--- src/rtl/perip_seg_scan_pkg.sv ---
// Shared constants for the 4-digit 7-segment scanner: off patterns, digit count,
// hex-to-segment table (active-high g..a) and the digit strobe helper.
package perip_seg_scan_pkg;

  localparam int unsigned DIGITS = 4;

  localparam logic [7:0] SEG_OFF = 8'hFF;
  localparam logic [3:0] AN_OFF  = 4'hF;

  typedef logic [1:0] digit_idx_t;

  // Entry i is the active-high g..a pattern for hex value i
  localparam logic [15:0][6:0] HEX_SEG = {
    7'h71, 7'h79, 7'h5E, 7'h39, 7'h7C, 7'h77, 7'h6F, 7'h7F,
    7'h07, 7'h7D, 7'h6D, 7'h66, 7'h4F, 7'h5B, 7'h06, 7'h3F
  };

  function automatic logic [3:0] an_strobe(input digit_idx_t idx);
    logic [3:0] an_v;
    case (idx)
      2'd0:    an_v = 4'b1110;
      2'd1:    an_v = 4'b1101;
      2'd2:    an_v = 4'b1011;
      2'd3:    an_v = 4'b0111;
      default: an_v = AN_OFF;
    endcase
    return an_v;
  endfunction

endpackage

--- src/rtl/perip_seg_scan_seg_hex_decode.sv ---
// Combinational hex digit to active-high g..a segment pattern.
module seg_hex_decode
  import perip_seg_scan_pkg::*;
(
  input  logic [3:0] hex,
  output logic [6:0] gfedcba
);

  // Table lookup of the segment pattern
  always_comb begin
    gfedcba = HEX_SEG[hex];
  end

endmodule

--- src/rtl/perip_seg_scan.sv ---
// Latches two display bytes as four hex digits and scans them onto a shared
// common-anode segment bus. Optional leading-zero blanking: define SEG_LZB_EN.
module perip_seg_scan
  import perip_seg_scan_pkg::*;
#(
  parameter int SCAN_DIV  = 50000,
  parameter int BLANK_CYC = 16
) (
  input  logic        clk,
  input  logic        rst,
  input  logic        ena,
  input  logic [7:0]  val_hi,
  input  logic [7:0]  val_lo,
  input  logic [3:0]  dp_in,
  output logic [7:0]  seg,
  output logic [3:0]  an,
  output logic        slot_tick
);

  // One extra bit so a blank start of SCAN_DIV (no blanking) is representable
  localparam int PW = $clog2(SCAN_DIV + 1);
  localparam logic [PW-1:0] PRESC_LAST  = PW'(SCAN_DIV - 1);
  localparam logic [PW-1:0] BLANK_START = PW'(SCAN_DIV - BLANK_CYC);

  logic [15:0]       val_r;
  logic [DIGITS-1:0] dp_r;
  logic [PW-1:0]     presc_r;
  digit_idx_t        idx_r;
  logic [7:0]        seg_r;
  logic [3:0]        an_r;
  logic              slot_tick_r;

  logic              wrap_s;
  logic              slot_blank_s;
  logic [3:0]        digit_s;
  logic              dp_s;
  logic [6:0]        dec_s;
  logic              lz_blank_s;

  assign wrap_s       = (presc_r == PRESC_LAST);
  assign slot_blank_s = (presc_r >= BLANK_START);

  // Shadow registers for the displayed value
  always_ff @(posedge clk or posedge rst) begin
    if (rst) begin
      val_r <= 16'h0000;
      dp_r  <= 4'h0;
    end else if (ena) begin
      val_r <= {val_hi, val_lo};
      dp_r  <= dp_in;
    end else begin
      val_r <= val_r;
      dp_r  <= dp_r;
    end
  end

  // Slot prescaler and digit index
  always_ff @(posedge clk or posedge rst) begin
    if (rst) begin
      presc_r <= '0;
      idx_r   <= 2'd0;
    end else if (wrap_s) begin
      presc_r <= '0;
      idx_r   <= idx_r + 2'd1;
    end else begin
      presc_r <= presc_r + PW'(1);
      idx_r   <= idx_r;
    end
  end

  // Select the digit and decimal point of the active slot
  always_comb begin
    digit_s = 4'h0;
    dp_s    = 1'b0;
    case (idx_r)
      2'd0: begin digit_s = val_r[3:0];   dp_s = dp_r[0]; end
      2'd1: begin digit_s = val_r[7:4];   dp_s = dp_r[1]; end
      2'd2: begin digit_s = val_r[11:8];  dp_s = dp_r[2]; end
      2'd3: begin digit_s = val_r[15:12]; dp_s = dp_r[3]; end
      default: begin digit_s = 4'h0; dp_s = 1'b0; end
    endcase
  end

  seg_hex_decode u_dec (
    .hex     (digit_s),
    .gfedcba (dec_s)
  );

`ifdef SEG_LZB_EN
  // A digit is a leading zero when it and everything above it is zero with no dp
  always_comb begin
    lz_blank_s = 1'b0;
    case (idx_r)
      2'd0: lz_blank_s = 1'b0;
      2'd1: lz_blank_s = (val_r[15:4]  == 12'h000) && (dp_r[3:1] == 3'b000);
      2'd2: lz_blank_s = (val_r[15:8]  == 8'h00)   && (dp_r[3:2] == 2'b00);
      2'd3: lz_blank_s = (val_r[15:12] == 4'h0)    && (dp_r[3]   == 1'b0);
      default: lz_blank_s = 1'b0;
    endcase
  end
`else
  // Every digit is always shown
  always_comb begin
    lz_blank_s = 1'b0;
  end
`endif

  // Registered pin drivers
  always_ff @(posedge clk or posedge rst) begin
    if (rst) begin
      seg_r       <= SEG_OFF;
      an_r        <= AN_OFF;
      slot_tick_r <= 1'b0;
    end else begin
      slot_tick_r <= wrap_s;
      if (slot_blank_s) begin
        seg_r <= SEG_OFF;
        an_r  <= AN_OFF;
      end else if (lz_blank_s) begin
        seg_r <= SEG_OFF;
        an_r  <= an_strobe(idx_r);
      end else begin
        seg_r <= {~dp_s, ~dec_s};
        an_r  <= an_strobe(idx_r);
      end
    end
  end

  assign seg       = seg_r;
  assign an        = an_r;
  assign slot_tick = slot_tick_r;

endmodule
--- config.mk ---
export PLATFORM = ihp-sg13g2
export DESIGN_NAME = perip_seg_scan
export DESIGN_NICKNAME = d
export VERILOG_FILES = /design/src/rtl/perip_seg_scan_pkg.sv /design/src/rtl/perip_seg_scan_seg_hex_decode.sv /design/src/rtl/perip_seg_scan.sv
export SDC_FILE = /design/constraint.sdc
export NUM_CORES = 1
export LEC_CHECK = 0
export ABC_CLOCK_PERIOD_IN_PS = 2090
export BUFFER_PORTS_ARGS = -buffer_cell sg13g2_buf_4
export CORE_ASPECT_RATIO = 0.9
export CORE_MARGIN = 22
export CORE_UTILIZATION = 45
export DETAILED_ROUTE_END_ITERATION = 10
export PLACE_DENSITY_LB_ADDON = 0.25
export SYNTH_ARGS = -nofsm -noshare
export SYNTH_HDL_FRONTEND = slang
export SYNTH_SLANG_ARGS = --single-unit
--- constraint.sdc ---
create_clock -name clk -period 2.09 [get_ports clk]
set_input_delay 0.1045 -clock clk [delete_from_list [all_inputs] [get_ports clk]]
set_output_delay 0.1045 -clock clk [all_outputs]
set_load 0.005 [all_outputs]
--- ihp-sg13g2_excerpts/config.mk ---
# From ihp-sg13g2/config.mk (excerpt)
# A value set with ?= is a default, which the design's own settings replace.
export DONT_USE_CELLS += \
sg13g2_lgcp_1 \
sg13g2_sighold \
sg13g2_slgcp_1 \
sg13g2_dfrbp_2
export IO_PLACER_V ?= Metal2
export IO_PLACER_H ?= Metal3
export MIN_ROUTING_LAYER    ?= Metal2
export MAX_ROUTING_LAYER    ?= Metal5
--- ihp-sg13g2_excerpts/tech.lef ---
# From ihp-sg13g2/lef/sg13g2_tech.lef (excerpt)
LAYER Metal2
  TYPE ROUTING ;
  DIRECTION VERTICAL ;
  PITCH 0.48 ;
  WIDTH 0.20 ;
END Metal2
LAYER Metal3
  TYPE ROUTING ;
  DIRECTION HORIZONTAL ;
  PITCH 0.42 ;
  WIDTH 0.20 ;
END Metal3
LAYER Metal4
  TYPE ROUTING ;
  DIRECTION VERTICAL ;
  PITCH 0.48 ;
  WIDTH 0.20 ;
END Metal4
LAYER Metal5
  TYPE ROUTING ;
  DIRECTION HORIZONTAL ;
  PITCH 0.42 ;
  WIDTH 0.20 ;
END Metal5
# From ihp-sg13g2/lef/sg13g2_stdcell.lef (excerpt)
SITE CoreSite
  CLASS CORE ;
  SIZE 0.48 BY 3.78 ;
END CoreSite
--- ihp-sg13g2_excerpts/setRC.tcl ---
# From ihp-sg13g2/setRC.tcl (excerpt)
# Resistance in kohm and capacitance in pF, per um of wire. Final timing uses extracted values instead.
set_layer_rc -layer Metal2 -resistance 2.53519E-03 -capacitance 1.69121E-04
set_layer_rc -layer Metal3 -resistance 1.54329E-03 -capacitance 1.82832E-04
set_layer_rc -layer Metal4 -resistance 6.31424E-04 -capacitance 1.66454E-04
set_layer_rc -layer Metal5 -resistance 6.84051E-04 -capacitance 8.57431E-05
set_wire_rc -signal -resistance 2.07259E-03 -capacitance 1.73072E-04
set_wire_rc -clock -resistance 2.48603E-03 -capacitance 1.44812E-04
--- ihp-sg13g2_excerpts/cells.lib ---
/* Excerpt of the cell library that the flow read, with its values unchanged. Cells: for some kinds
   of gate, the type with the most total area after synthesis of run 1. It also covers part of the
   worst setup path after synthesis of run 1. Some of that path's arcs have their delay table, in
   full. Where several tables fit an arc's edges, the slowest sets its delay; tables that set no
   delay on this path are left out. Further tables are examples, with their first few index points
   only. Other cells, attributes and tables are omitted. */
/* ihp-sg13g2/lib/sg13g2_stdcell_typ_1p20V_25C.lib */
library (sg13g2_stdcell_typ_1p20V_25C) {
  delay_model : table_lookup;
  capacitive_load_unit (1,pf);
  leakage_power_unit : "1pW";
  time_unit : "1ns";
  voltage_unit : "1V";
  input_threshold_pct_fall : 50;
  input_threshold_pct_rise : 50;
  nom_temperature : 25;
  nom_voltage : 1.2;
  output_threshold_pct_fall : 50;
  output_threshold_pct_rise : 50;
  slew_lower_threshold_pct_fall : 20;
  slew_lower_threshold_pct_rise : 20;
  slew_upper_threshold_pct_fall : 80;
  slew_upper_threshold_pct_rise : 80;
  operating_conditions (sg13g2_stdcell_typ_1p20V_25C) {
    process : 1;
    temperature : 25;
    voltage : 1.2;
  }
  lu_table_template (TIMING_DELAY_7x7ds1) {
    variable_1 : input_net_transition;
    variable_2 : total_output_net_capacitance;
  }
  power_lut_template (passive_POWER_7x1ds1) {
    variable_1 : input_transition_time;
  }
  cell (sg13g2_dfrbpq_1) {
    area : 48.9888;
    cell_leakage_power : 510.516;
    pin (Q) {
      direction : "output";
      function : "IQ";
    }
    pin (CLK) {
      direction : "input";
      capacitance : 0.00276968;
      internal_power () {
        rise_power (passive_POWER_7x1ds1) {
          index_1 ("0.0186, 0.0966, 0.174");
          values ( \
            "0.0110468, 0.0106605, 0.0106869" \
          );
        }
      }
    }
    pin (D) {
      direction : "input";
      capacitance : 0.00141962;
    }
    pin (RESET_B) {
      direction : "input";
      capacitance : 0.00508666;
    }
    ff (IQ,IQN) {
      clear : "RESET_B'";
      clocked_on : "CLK";
      next_state : "D";
    }
  }
  cell (sg13g2_inv_1) {
    area : 5.4432;
    cell_leakage_power : 63.0032;
    pin (Y) {
      direction : "output";
      function : "!(A)";
    }
    pin (A) {
      direction : "input";
      capacitance : 0.00286745;
    }
  }
  cell (sg13g2_mux2_1) {
    area : 18.144;
    cell_leakage_power : 246.339;
    pin (X) {
      direction : "output";
      function : "(!S*A0)+(S*A1)";
    }
    pin (A0) {
      direction : "input";
      capacitance : 0.00278055;
    }
    pin (A1) {
      direction : "input";
      capacitance : 0.00288461;
    }
    pin (S) {
      direction : "input";
      capacitance : 0.00505031;
    }
  }
  cell (sg13g2_nand4_1) {
    area : 10.8864;
    pin (Y) {
      direction : "output";
      function : "!(A*B*C*D)";
      timing () {
        related_pin : "D";
        timing_sense : negative_unate;
        timing_type : combinational;
        cell_fall (TIMING_DELAY_7x7ds1) {
          index_1 ("0.0186, 0.0966, 0.174, 0.3294, 0.6408, 1.263, 2.5074");
          index_2 ("0.001, 0.0234, 0.039, 0.0648, 0.108, 0.18, 0.3");
          values ( \
            "0.0829563, 0.26089, 0.383439, 0.585524, 0.924268, 1.4886, 2.429", \
            "0.108794, 0.289985, 0.412895, 0.615797, 0.954387, 1.51909, 2.45905", \
            "0.1265, 0.313436, 0.436884, 0.639755, 0.978807, 1.54337, 2.48389", \
            "0.15249, 0.354015, 0.480567, 0.684932, 1.02435, 1.58912, 2.53059", \
            "0.187634, 0.422377, 0.557601, 0.77073, 1.11463, 1.68012, 2.62139", \
            "0.228723, 0.531543, 0.685669, 0.918641, 1.28188, 1.86062, 2.80524", \
            "0.284925, 0.693449, 0.885356, 1.15815, 1.56272, 2.18255, 3.1595" \
          );
        }
      }
    }
    pin (A) {
      direction : "input";
      capacitance : 0.00287103;
    }
    pin (B) {
      direction : "input";
      capacitance : 0.00301034;
    }
    pin (C) {
      direction : "input";
      capacitance : 0.00302907;
    }
    pin (D) {
      direction : "input";
      capacitance : 0.00299934;
    }
  }
  cell (sg13g2_xnor2_1) {
    area : 14.5152;
    cell_leakage_power : 194.767;
    pin (Y) {
      direction : "output";
      function : "!(A^B)";
      timing () {
        related_pin : "B";
        timing_sense : positive_unate;
        timing_type : combinational;
        when : "A";
        cell_fall (TIMING_DELAY_7x7ds1) {
          index_1 ("0.0186, 0.0966, 0.174, 0.3294, 0.6408, 1.263, 2.5074");
          index_2 ("0.001, 0.0234, 0.039, 0.0648, 0.108, 0.18, 0.3");
          values ( \
            "0.0719399, 0.16319, 0.226812, 0.332832, 0.510714, 0.807499, 1.30246", \
            "0.103958, 0.197621, 0.261463, 0.36738, 0.544958, 0.841922, 1.3369", \
            "0.124748, 0.219568, 0.283388, 0.389361, 0.566959, 0.863857, 1.35867", \
            "0.154555, 0.252014, 0.315671, 0.421833, 0.598694, 0.895938, 1.39053", \
            "0.19492, 0.296388, 0.360298, 0.466335, 0.643191, 0.939194, 1.43381", \
            "0.244924, 0.354675, 0.419307, 0.524735, 0.701758, 0.997893, 1.49123", \
            "0.304219, 0.432399, 0.497355, 0.60497, 0.782212, 1.07803, 1.5721" \
          );
        }
      }
    }
    pin (A) {
      direction : "input";
      capacitance : 0.00562179;
    }
    pin (B) {
      direction : "input";
      capacitance : 0.00508831;
    }
  }
}
* Yosys cells after proc, flatten, opt, wreduce, memory -nomap -nowiden
Memory sizes are Yosys's and may differ from the RTL's.
Index checks and enable logic that the tools add are counted.
** Storage, ports and cells
- Flip-flop bits (word level) :: 51
- Bits in latches :: 0
- Bits in writable memories :: 0
- Memory bits (read-only) :: 112
- Output and inout port bits :: 13
- Logic and storage cells :: 26
- Memories kept :: 1
** Memory list
- (no name shown) :: depth 16, bits a word 7, rd ports 1, clocked after memory_dff 0, wr ports 0, line perip_seg_scan_seg_hex_decode.sv:11 : gfedcba = HEX_SEG[hex];
** Operators by class
- Add/sub/neg operators :: 2
- Multiply operators :: 0
- Div/mod/pow operators :: 0
- Magnitude comparators :: 2
- Equality and inequality tests :: 4
- Shifts and indexed selects :: 0
- Muxes and demuxes :: 7
- Bitwise logic cells :: 2
- Reductions and logical operators :: 1
** Operators by type and width (count)
- one-hot mux 4 bit (4 select lines) :: 2
- adder 16 x 1 -> 16 bit, second input constant :: 1
- equality test 16 bit, second input constant :: 1
- >= comparator 16 bit, second input constant :: 1
- two-way mux 16 bit :: 1
- two-way mux 8 bit :: 1
- two-way mux 7 bit :: 1
- NOT 7 bit :: 1
- < comparator 4 x 5 -> 1 bit, second input constant :: 1
- equality test 2 bit, second input constant :: 2
- two-way mux 4 bit :: 1
- one-hot mux 1 bit (4 select lines) :: 1
- adder 2 x 1 -> 2 bit, second input constant :: 1
- equality test 2 x 1 -> 1 bit, second input constant :: 1
- logical NOT 2 bit :: 1
- NOT 1 bit :: 1

* Logic depth before layout (Yosys ltp)
Gate-level depths: netlist of run 1.
- Word-level depth :: 6
- Gate-level depth with buffers :: 6
- Gate-level depth less buffers :: 4

* Hierarchy
A second synthesis of run 1 with hierarchy kept.
** Unflattened totals
- Cells, all modules :: 197
- Area, all modules :: 4309.0 sq um
** By module, submodules not included
- perip_seg_scan :: times used 1, cells each 164, area an instance 3919.1 sq um, sequential area each 2498.4 sq um
- seg_hex_decode :: times used 1, cells each 33, area an instance 389.9 sq um, sequential area each 0.0 sq um

* Worst setup path before layout of run 1
OpenSTA, ideal clock, no wires.
- Kind :: register -> register
- Start :: register presc_r[0]
- End :: register presc_r[13]
- Setup time :: 0.123 ns
- Arrival time :: 0.937 ns
- Required time :: 1.967 ns
- Setup slack :: 1.030 ns
- Cell stages (with the launch flop) :: 5
- Buffers on the path :: 0
- Period minus slack after synthesis :: 1.060 ns
- Path through :: dfrbpq_1 > nand4_1 > nor3_2 > nand4_1 > xnor2_1
** On the way
- Longest elaborated chain between the ends :: 2
** Ends and longest elaborated chain
- start: declaration :: line perip_seg_scan.sv:27 : logic [PW-1:0] presc_r;
- start signal: assignment :: line perip_seg_scan.sv:66 : presc_r <= presc_r + PW'(1);
- adder 16 x 1 -> 16 bit / equality test 16 bit (equally long branches) :: line perip_seg_scan.sv:66, perip_seg_scan.sv:40
- two-way mux 16 bit * :: line perip_seg_scan.sv:62 : end else if (wrap_s) begin
Mark *: on every way between the ends. The rest lies on a longest branch, timed or not.
A chain may end at the register's enable or synchronous reset.

* Final worst setup path of run 1
- Start :: register idx_r[0]
- End :: register seg_r[5] (netlist: seg[5])
** On the way
- Longest elaborated chain between the ends :: 6
** Ends and longest elaborated chain
- start: declaration :: line perip_seg_scan.sv:28 : digit_idx_t idx_r;
- start signal: assignment :: line perip_seg_scan.sv:64 : idx_r <= idx_r + 2'd1;
- start signal: assignment :: line perip_seg_scan.sv:67 : idx_r <= idx_r;
- equality test 2 bit (tied with other cells) :: line perip_seg_scan.sv:75 : case (idx_r)
- one-hot mux 4 bit (4 select lines) * :: line perip_seg_scan.sv:75
- memory read (16 x 7 bit) *
- two-way mux 7 bit (not written as such) * :: line perip_seg_scan_seg_hex_decode.sv:11
- NOT 7 bit * :: line perip_seg_scan.sv:123 : seg_r <= {~dp_s, ~dec_s};
- two-way mux 8 bit * :: line perip_seg_scan.sv:116 : if (slot_blank_s) begin
- end signal: assignment :: line perip_seg_scan.sv:123
- end: declaration :: line perip_seg_scan.sv:29 : logic [7:0] seg_r;
Mark *: on every way between the ends. The rest lies on a longest branch, timed or not. The select of a mux whose other input is x is not followed.

* Cells and area after synthesis of run 1, for the excerpt's cell types
** Cells by type
- dfrbpq_1 :: count 51, area of all instances 2498.4 sq um
- mux2_1 :: count 22, area of all instances 399.2 sq um
- xnor2_1 :: count 13, area of all instances 188.7 sq um
- inv_1 :: count 21, area of all instances 114.3 sq um
- nand4_1 :: count 5, area of all instances 54.4 sq um
- types not in the excerpt (21) :: count 84, area of all instances 988.8 sq um
- all cells :: count 196, area of all instances 4243.9 sq um

* Cell delays on the worst setup path before layout of run 1
OpenSTA, ideal clock, no wires.
** Launch
- Kind :: register -> register
- Launch clock arrival :: 0.0000 ns
** Arcs
- dfrbpq_1 :: arc CLK to Q, edges rise to rise, input transition 0.0000 ns, load capacitance 0.0200 pF, arc delay 0.2025 ns
- nand4_1 :: arc B to Y, edges rise to fall, input transition 0.0900 ns, load capacitance 0.0236 pF, arc delay 0.2805 ns
- nor3_2 :: arc A to Y, edges fall to rise, input transition 0.2869 ns, load capacitance 0.0150 pF, arc delay 0.1932 ns
- nand4_1 :: arc D to Y, edges rise to fall, input transition 0.1468 ns, load capacitance 0.0051 pF, arc delay 0.1538 ns
- xnor2_1 :: arc B to Y, edges fall to fall, input transition 0.1006 ns, load capacitance 0.0014 pF, arc delay 0.1068 ns
** End of the path
- Arrival time :: 0.9369 ns
- Required time :: 1.9668 ns
- Setup slack :: 1.0299 ns

==> flow_summary.yaml, run 1 <==
timing:
  setup_slack_ns: 0.655
  setup_tns_ns: 0
  max_freq_mhz: 697
  setup_viol: 0
  hold_viol: 0
  fin_crit_sh_pct: 68.7
  tightest_slew_ns: 0.340
  drv_fanout: 0
  slew_violations: 0
  finalCriticalPeriod_ns: 1.44
  finalClockSkew_ns: 0.00452
  rsz0062_at_grt: "no"
  slew_headroom_pct: 86.4
flow_run:
  maxCapViolCount: 0
worst_setup_path:
  arrival_ns: 1.52
  cp-start-kind: "register"
  endpoint_kind: "register"
  path_class: "register to register"
  reg2regPathDepth: 5
  crit_required_ns: 2.18
  crit_chain: "mux4_1, buf_1, nor2b_1, o21ai_1, a221oi_1"
  cpMaxStageDelayCell: "dfrbpq_1"
  crit_path_max_incr_delay_ns: 0.37
  path_max_fanout: 8
placed_design:
  globalplace.congestion: 0.522
  dpl-instance-area_mm2: 0.00477
  dp_slack_ns: 0.744
  dpl.hpwl_um: 4820
  io_buffers: 35
finish:
  nNetsFinal: 273
  antennaDiodeCount: 0
  drive_above_1_share_pct: 18.2
  areaGrowthSynthToFinish_pct: 16.2
  design_area_mm2: 0.00493
floorplanning:
  core-area_mm2: 0.00928
  pin_count: 36
  start_util_pct: 45.8
  tap_cells: 0
  dieArea_mm2: 0.0199
  die_y_um: 136
  rows: 24
  die_w_um: 146
drt:
  via_per_inst: 5.87
  metal2_length_um: 3330
  drt-total-wl_um: 6230
  wl_metal3_um: 2840
  ant_nets: 0
  drc_errors: 0
  drtIter0Drc: 59
  wl_per_cell_um: 24.6
  dr_wl_metal4_um: 53
  vias: 1484
  drt_pass1_iterations: 4
pwr:
  vdd_drop_max_uv: 3030
  p_leak_nw: 300
  p_per_area_mw_per_mm2: 386
clock_tree:
  h-tree-depth: 3
  cts_buffers: 9
  clock_latency_ns: 0.23
  cts.sinks: 51
  path_clk_slew_ns: 0.05
  postCtsSetupBuffers: 0
  clock-root-buffer: "buf_4"
  cts_resized: 0
  max-clock-path-buffers: 2
  cts_tree: "built"
  postCtsHoldBufs: 0
synthesis:
  yosysTopAreaCellShare_pct: 58.9
  yosys-top-cells-area: "dfrbpq_1 59%, mux2_1 9.4%, mux4_1 4.5%"
  yosysMostFrequentCell: "dfrbpq_1"
  synth_nets: 219
  synthFlopType: "dfrbpq_1"
  synth_warnings: 1
  ys_ff_latch: 51
  synth.distinct_cells: 26
  synth_commonest_cells: "51 x dfrbpq_1, 22 x mux2_1, 21 x inv_1"
  syn_area_mm2: 0.00424
  synthCells: 196
  yosysSeqAreaShare_pct: 58.9
  synth_largest_area_cell: "dfrbpq_1"
  syn_area_per_cell_um2: 21.7
grt:
  track_usage_pct: 4.62
  grt_pass1_wl_um: 10000
  antenna_found_initial: 0
  grt_pass1_vias: 1601
  overflow: 0
  grt_max_degree: 9
status:
  status: "complete, no violations"
hold_path:
  min_path_type: "input pin to register"
  hold_path_depth: 2
[per-layer routing]
layer   part of all wire, %  vias to the layer above  GRT usage, %
Metal1                    -                      832             -
Metal2                   53                      633          11.8
Metal3                   46                       19          7.30
Metal4                 0.85                        0             0
Metal5                    0                        -             0
[final timing paths]
check | startpoint | end | slack, ns
worst max-delay path | idx_r[0] | seg[5] | 0.65
worst min-delay path | val_hi[7] | val_r[15] | 0.06
worst max register to register | idx_r[0] | seg[5] | 0.65
worst min register to register | presc_r[5] | presc_r[5] | 0.31
max in group asynchronous | rst | val_r[3] | 1.40
min in group asynchronous | rst | dp_r[1] | 0.17
[layout by cell type, fill, tap and decap left out, types with 5 or more instances in the layout]
cell      synthesis  layout
buf_1             3      15
o21ai_1           5       5
inv_1            21      26
xnor2_1          13      13
nand2b_1          5       5
a21oi_1           5       5
dfrbpq_1         51      51
nand2_1           9       9
mux4_1            5       5
buf_4             0      44
nor2_1           10      10
nor3_1           10      10
mux2_1           22      22
nand4_1           5       5
[kinds of logic after synthesis]
kind of cell,synth area share (%)
buf+inv,4.75
simple gates,13.5
flops,58.9
compound gates,3.51
xor+xnor,5.47
mux,13.9
[final cells by class]
cell class / count / area (µm²)
timing repair buffer: 50 / 617
sequential: 51 / 2500
multi-input combinational: 117 / 1540
fill: 505 / 4340
inverter: 21 / 114
clock inverter: 5 / 27.2
clock buffer: 9 / 131
[per-stage QoR]
stage / std cells / hold slack, ns / total power (W) / util (%)
after floorplan: 196 / 0.234 / 0.00148 / -
after global placement: 239 / 0.281 / 0.00155 / 51.5
after detailed placement: 239 / 0.297 / 0.00155 / 51.5
after CTS: 253 / 0.0464 / 0.00192 / 53.2
after global routing: 253 / 0.0310 / 0.00197 / 53.2
final: 253 / 0.0594 / 0.00191 / 53.2
[power by group]
part / internal [W] / switching [W]
clock: 0.000166 / 0.000210
sequential: 0.00136 / 0.0000166
combinational: 0.0000953 / 0.0000595
total: 0.00162 / 0.000286
[flip-flops by register name (all words and copies together), names as in the netlist]
register	count
presc_r	16
val_r	16
seg	8
an	4
dp_r	4
idx_r	2
slot_tick	1
[critical path: cells and delay by family (launching register included)]
kind,cells,cell delay [ns]
muxes,1,0.29
and+or+nand+nor,1,0.22
AOI/OAI and AO/OA,2,0.25
buffers and inverters,1,0.17
DFF,1,0.37
(Power assumes the default switching activity.)
==> run 2: changes to the inputs <==
Settings changed: ABC_CLOCK_PERIOD_IN_PS 2090 to 1200.
Clock period 2.09 ns to 1.2 ns, I/O delays scaled along.
==> run 2 against run 1 <==
Effect of this change: hold slack worse by 0.043 ns; sequential share of layout area is 3.1 points lower; maximum frequency increased by 30%; cell area rose by 6.7%; critical endpoint is now seg[3].
==> flow_summary.yaml, run 2 (same netlist as run 1, synthesis figures left out) <==
grt:
  grt_pass1_wl_um: 10400
  grt_max_degree: 9
  antenna_found_initial: 0
  overflow: 0
  grt_pass1_vias: 1706
  track_usage_pct: 4.71
timing:
  hold_viol: 0
  finalCriticalPeriod_ns: 1.10
  fin_crit_sh_pct: 91.9
  finalClockSkew_ns: 0.00381
  setup_viol: 0
  setup_tns_ns: 0
  drv_fanout: 0
  rsz0062_at_grt: "no"
  slew_violations: 0
  tightest_slew_ns: 0.279
  max_freq_mhz: 906
  slew_headroom_pct: 88.9
  holdWs_ns: 0.0168
pwr:
  p_per_area_mw_per_mm2: 637
  vdd_drop_max_uv: 5570
  p_leak_nw: 289
floorplanning:
  die_w_um: 146
  core-area_mm2: 0.00928
  tap_cells: 0
  dieArea_mm2: 0.0199
  die_y_um: 136
  start_util_pct: 45.8
  pin_count: 36
  rows: 24
worst_setup_path:
  path_max_fanout: 7
  path_class: "register to register"
  cp-startpoint: "idx_r[0]"
  crit_required_ns: 1.30
  arrival_ns: 1.21
  r2r_slack_ns: 0.1
  worstSetupEndpoint: "seg[3]"
  endpoint_kind: "register"
  reg2regPathDepth: 5
  cp-start-kind: "register"
  reg2reg_from: "idx_r[0]"
  rr_endpoint: "seg[3]"
drt:
  via_per_inst: 5.72
  wl_metal3_um: 2980
  wl_per_cell_um: 23.9
  drt_pass1_iterations: 4
  dr_wl_metal4_um: 26
  vias: 1566
  metal2_length_um: 3550
  ant_nets: 0
  drc_errors: 0
  drtIter0Drc: 56
  drt-total-wl_um: 6560
flow_run:
  maxCapViolCount: 0
finish:
  fillerInstances: 481
  multi_input_area_mm2: 0.00154
  design_area_mm2: 0.00526
  regArea_mm2: 0.00250
  nNetsFinal: 294
  drive_above_1_share_pct: 20.1
  areaGrowthSynthToFinish_pct: 24.0
  final_common_cell: "dfrbpq_1"
  antennaDiodeCount: 0
  mostFrequentLayoutCells: "50 x dfrbpq_1, 44 x buf_4, 26 x inv_1"
hold_path:
  min-delay-start: "val_hi[0]"
  min_path_type: "input pin to register"
clock_tree:
  path_clk_slew_ns: 0.05
  cts.sinks: 51
  max-clock-path-buffers: 2
  cts_tree: "built"
  h-tree-depth: 3
  cts_buffers: 9
  clock_latency_ns: 0.23
  clock-root-buffer: "buf_4"
placed_design:
  io_buffers: 35
  dpl.hpwl_um: 4980
  dpl-instance-area_mm2: 0.00487
  globalplace.congestion: 0.525
status:
  status: "complete, no violations"
run 2: layer usage:
| metal | global-route usage, % | share of wire [%] | vias up |
|---|---|---|---|
| Metal5 | 0 | 0 | - |
| Metal4 | 0 | 0.40 | 0 |
| Metal3 | 7.77 | 45 | 6 |
| Metal2 | 11.6 | 54 | 685 |
| Metal1 | - | - | 875 |
run 2: how the worst min path moves through the flow:
stage                to  slack, ns  cells past startpoint
2_1_floorplan   dp_r[0]       0.19                      1
3_3_place_gp    dp_r[0]       0.26                      2
3_5_place_dp   val_r[4]       0.26                      2
4_1_cts         dp_r[1]      0.004                      2
5_1_grt        val_r[7]      0.001                      2
6_report       val_r[8]       0.02                      2
run 2: final cells by class:
cell class                 count  share of cell area [%]
multi-input combinational    117                    29.3
inverter                      21                    2.17
timing repair buffer          71                    18.0
clock buffer                   9                    2.48
sequential                    51                    47.5
clock inverter                 5                   0.517
run 2: metrics by stage:
| step | utilization (%) | power (W) | worst slack (ns) | std cells |
|---|---|---|---|---|
| after floorplan | - | 0.00258 | 0.0398 | 196 |
| after global placement | 52.5 | 0.00271 | 0.0744 | 244 |
| after detailed placement | 52.5 | 0.00271 | 0.0175 | 244 |
| after CTS | 54.2 | 0.00336 | 0.00569 | 258 |
| after global routing | 56.7 | 0.00348 | 0.0130 | 274 |
| final | 56.7 | 0.00335 | 0.0966 | 274 |
run 2: critical path: stages (launching register included):
cell and delay, ns:
dfrbpq_2 0.26, mux4_1 0.30, buf_2 0.13, nor2b_1 0.09, mux2_1 0.12, a221oi_1 0.07
run 2: power breakdown:
part	switching, W	internal, W	total [W]
clock network	0.000354	0.000289	0.000643
registers	0.0000282	0.00237	0.00240
logic	0.000112	0.000201	0.000313
total	0.000495	0.00286	0.00335
run 2: what timing repair did:
action,CTS,global route
resized for setup,0,1
endpoints found under the hold margin,0,13
setup buffers,0,3
endpoints found under the setup margin,0,8
hold buffers,0,13
==> run 3: changes to the inputs <==
Settings changed: ABC_AREA set to 1, CELL_PAD_IN_SITES_DETAIL_PLACEMENT set to 0, CELL_PAD_IN_SITES_GLOBAL_PLACEMENT set to 2, CORE_UTILIZATION 45 to 34.
==> run 3 against run 2 <==
Effect of this change: the run now ends with setup timing unresolved; first-iteration DRC count shrank 23%; sequential share of layout area shrank 2.4 points; synthesized area shrank 3.2%; power is 2.0% higher; clock-buffer cell count rose by 2; cell area up 5.4%; utilization down 9.7 points; global-route usage is 0.61 points lower; maximum frequency shrank 9.5%; flip-flop and latch count did not move; synthesized cell count is 19% higher; critical endpoint is now presc_r[15]; largest power group unchanged; highest routed layer unchanged.
==> flow_summary.yaml, run 3 <==
timing:
  tightest_slew_ns: 0.277
  slew_violations: 0
  hold_viol: 0
  fin_crit_sh_pct: 102
  setup_tns_ns: -0.0371
  max_freq_mhz: 820
  rsz0062_at_grt: "yes"
  slew_headroom_pct: 89.0
  setup_viol: 3
  drv_fanout: 0
  setup_slack_ns: -0.0194
  finalClockSkew_ns: 0.00345
  finalCriticalPeriod_ns: 1.22
worst_setup_path:
  r2r_slack_ns: -0.02
  endpoint_kind: "register"
  path_max_fanout: 3
  path_class: "register to register"
  reg2regPathDepth: 9
  crit_required_ns: 1.32
  cp-start-kind: "register"
  arrival_ns: 1.34
clock_tree:
  clock_latency_ns: 0.23
  h-tree-depth: 3
  path_clk_slew_ns: 0.05
  max-clock-path-buffers: 2
  cts_buffers: 9
  cts.sinks: 51
  cts_tree: "built"
  clock-root-buffer: "buf_4"
finish:
  design_area_mm2: 0.00555
  mostFrequentLayoutCells: "47 x dfrbpq_1, 45 x buf_4, 44 x buf_1"
  antennaDiodeCount: 0
  final_common_cell: "dfrbpq_1"
  nNetsFinal: 367
  multi_input_area_mm2: 0.00144
  fillerInstances: 707
  fin_util_pct: 47.0
  drive_above_1_share_pct: 26.4
  areaGrowthSynthToFinish_pct: 35.1
  regArea_mm2: 0.00251
grt:
  antenna_found_initial: 0
  grt_pass1_vias: 1880
  track_usage_pct: 4.10
  grt_max_degree: 9
  overflow: 0
  grt_pass1_wl_um: 10700
pwr:
  finalPower_w: 0.00342
  p_leak_nw: 424
  vdd_drop_max_uv: 6380
  p_per_area_mw_per_mm2: 616
synthesis:
  synth_commonest_cells: "51 x dfrbpq_1, 44 x inv_1, 25 x nand2_1"
  syn_area_mm2: 0.00411
  yosysMostFrequentCell: "dfrbpq_1"
  synthFlopType: "dfrbpq_1"
  synth.distinct_cells: 22
  ys_ff_latch: 51
  syn_area_per_cell_um2: 17.6
  synth_largest_area_cell: "dfrbpq_1"
  yosysSeqAreaShare_pct: 60.8
  synth_warnings: 1
  synth_nets: 256
  yosys-top-cells-area: "dfrbpq_1 61%, mux2_1 6.2%, inv_1 5.8%"
  yosysTopAreaCellShare_pct: 60.8
  synthCells: 233
floorplanning:
  dieArea_mm2: 0.0237
  tap_cells: 0
  core-area_mm2: 0.0118
  die_w_um: 160
  die_y_um: 148
  rows: 27
  start_util_pct: 34.8
  pin_count: 36
placed_design:
  globalplace.congestion: 0.507
  dp_slack_ns: -0.105
  dpl.hpwl_um: 5250
  dpl-instance-area_mm2: 0.00489
  io_buffers: 35
drt:
  via_per_inst: 5.00
  ant_nets: 0
  drtIter0Drc: 43
  drc_errors: 0
  drt-total-wl_um: 6820
  wl_per_cell_um: 19.6
  vias: 1746
  drt_pass1_iterations: 4
status:
  violations: "setup timing"
  status: "finished, violations left"
hold_path:
  min_path_type: "input pin to register"
  hold_path_depth: 2
flow_run:
  maxCapViolCount: 0
[run 3: changes by cell type in the layout (fill, tap and decap cells not counted), moves of 6 or more]
cell	before	now
o21ai_1	5	19
nor2_2	0	9
buf_1	15	44
nand2_1	9	19
nand2_2	0	8
inv_2	0	6
xnor2_1	13	5
mux2_1	22	14
inv_1	26	43
[run 3: worst max-delay path, cell delays in order, from the launching register on]
cell and delay, ns:
dfrbpq_2 0.20, nand2_2 0.06, nor3_2 0.08, nand4_1 0.16, nor3_2 0.11, nand3_1 0.14
nor3_2 0.15, nand2_2 0.09, nand2b_2 0.04, nor2b_2 0.09
[run 3: cell type report]
class / count / area share (%)
Timing Repair Buffer: 103 / 21.2
Clock inverter: 5 / 0.491
Inverter: 44 / 4.51
Multi-Input combinational cell: 135 / 26.0
Clock buffer: 11 / 2.62
Sequential cell: 51 / 45.2
[run 3: cell families (layout without fill, tap and decap cells)]
logic type / Yosys count / in the layout / synth area share, %
compound gates: 34 / 34 / 7.73
xor+xnor: 7 / 7 / 2.47
buf+inv: 47 / 163 / 6.36
flops: 51 / 51 / 60.8
mux: 14 / 14 / 6.18
simple gates: 80 / 80 / 16.4
[run 3: power breakdown]
group / switching, W / total [W] / internal (W)
registers: 0.0000247 / 0.00240 / 0.00237
logic: 0.000141 / 0.000342 / 0.000201
clock network: 0.000370 / 0.000678 / 0.000308
total: 0.000536 / 0.00342 / 0.00288
[run 3: metal layers]
metal / wire length [µm] / vias to the layer above / track usage [%] / part of all wire (%)
Metal1: - / 1007 / - / -
Metal3: 3290 / 4 / 7.30 / 48
Metal4: 27 / 0 / 0 / 0.40
Metal5: 0 / - / 0 / 0
Metal2: 3510 / 735 / 9.35 / 51
[run 3: worst paths after layout]
path | from | end
worst max-delay path | presc_r[0] | presc_r[15]
worst min-delay path | val_hi[1] | val_r[9]
worst max register to register | presc_r[0] | presc_r[15]
worst min register to register | presc_r[7] | presc_r[7]
max in group asynchronous | rst | val_r[4]
min in group asynchronous | rst | presc_r[1]
[run 3: repair_timing]
item                       CTS  global route
pin swaps                    2            14
resized for setup           10            27
hold buffers                13             4
hold endpoints to repair    13             4
setup buffers                4             9
setup endpoints to repair    8            10
[run 3: metrics by stage]
| stage | hold slack [ns] | instances |
|---|---|---|
| floorplan | 0.159 | 233 |
| global placement | 0.228 | 305 |
| detailed placement | 0.227 | 305 |
| CTS | 0.000243 | 338 |
| global route | 0.00140 | 349 |
| finish | 0.0177 | 349 |
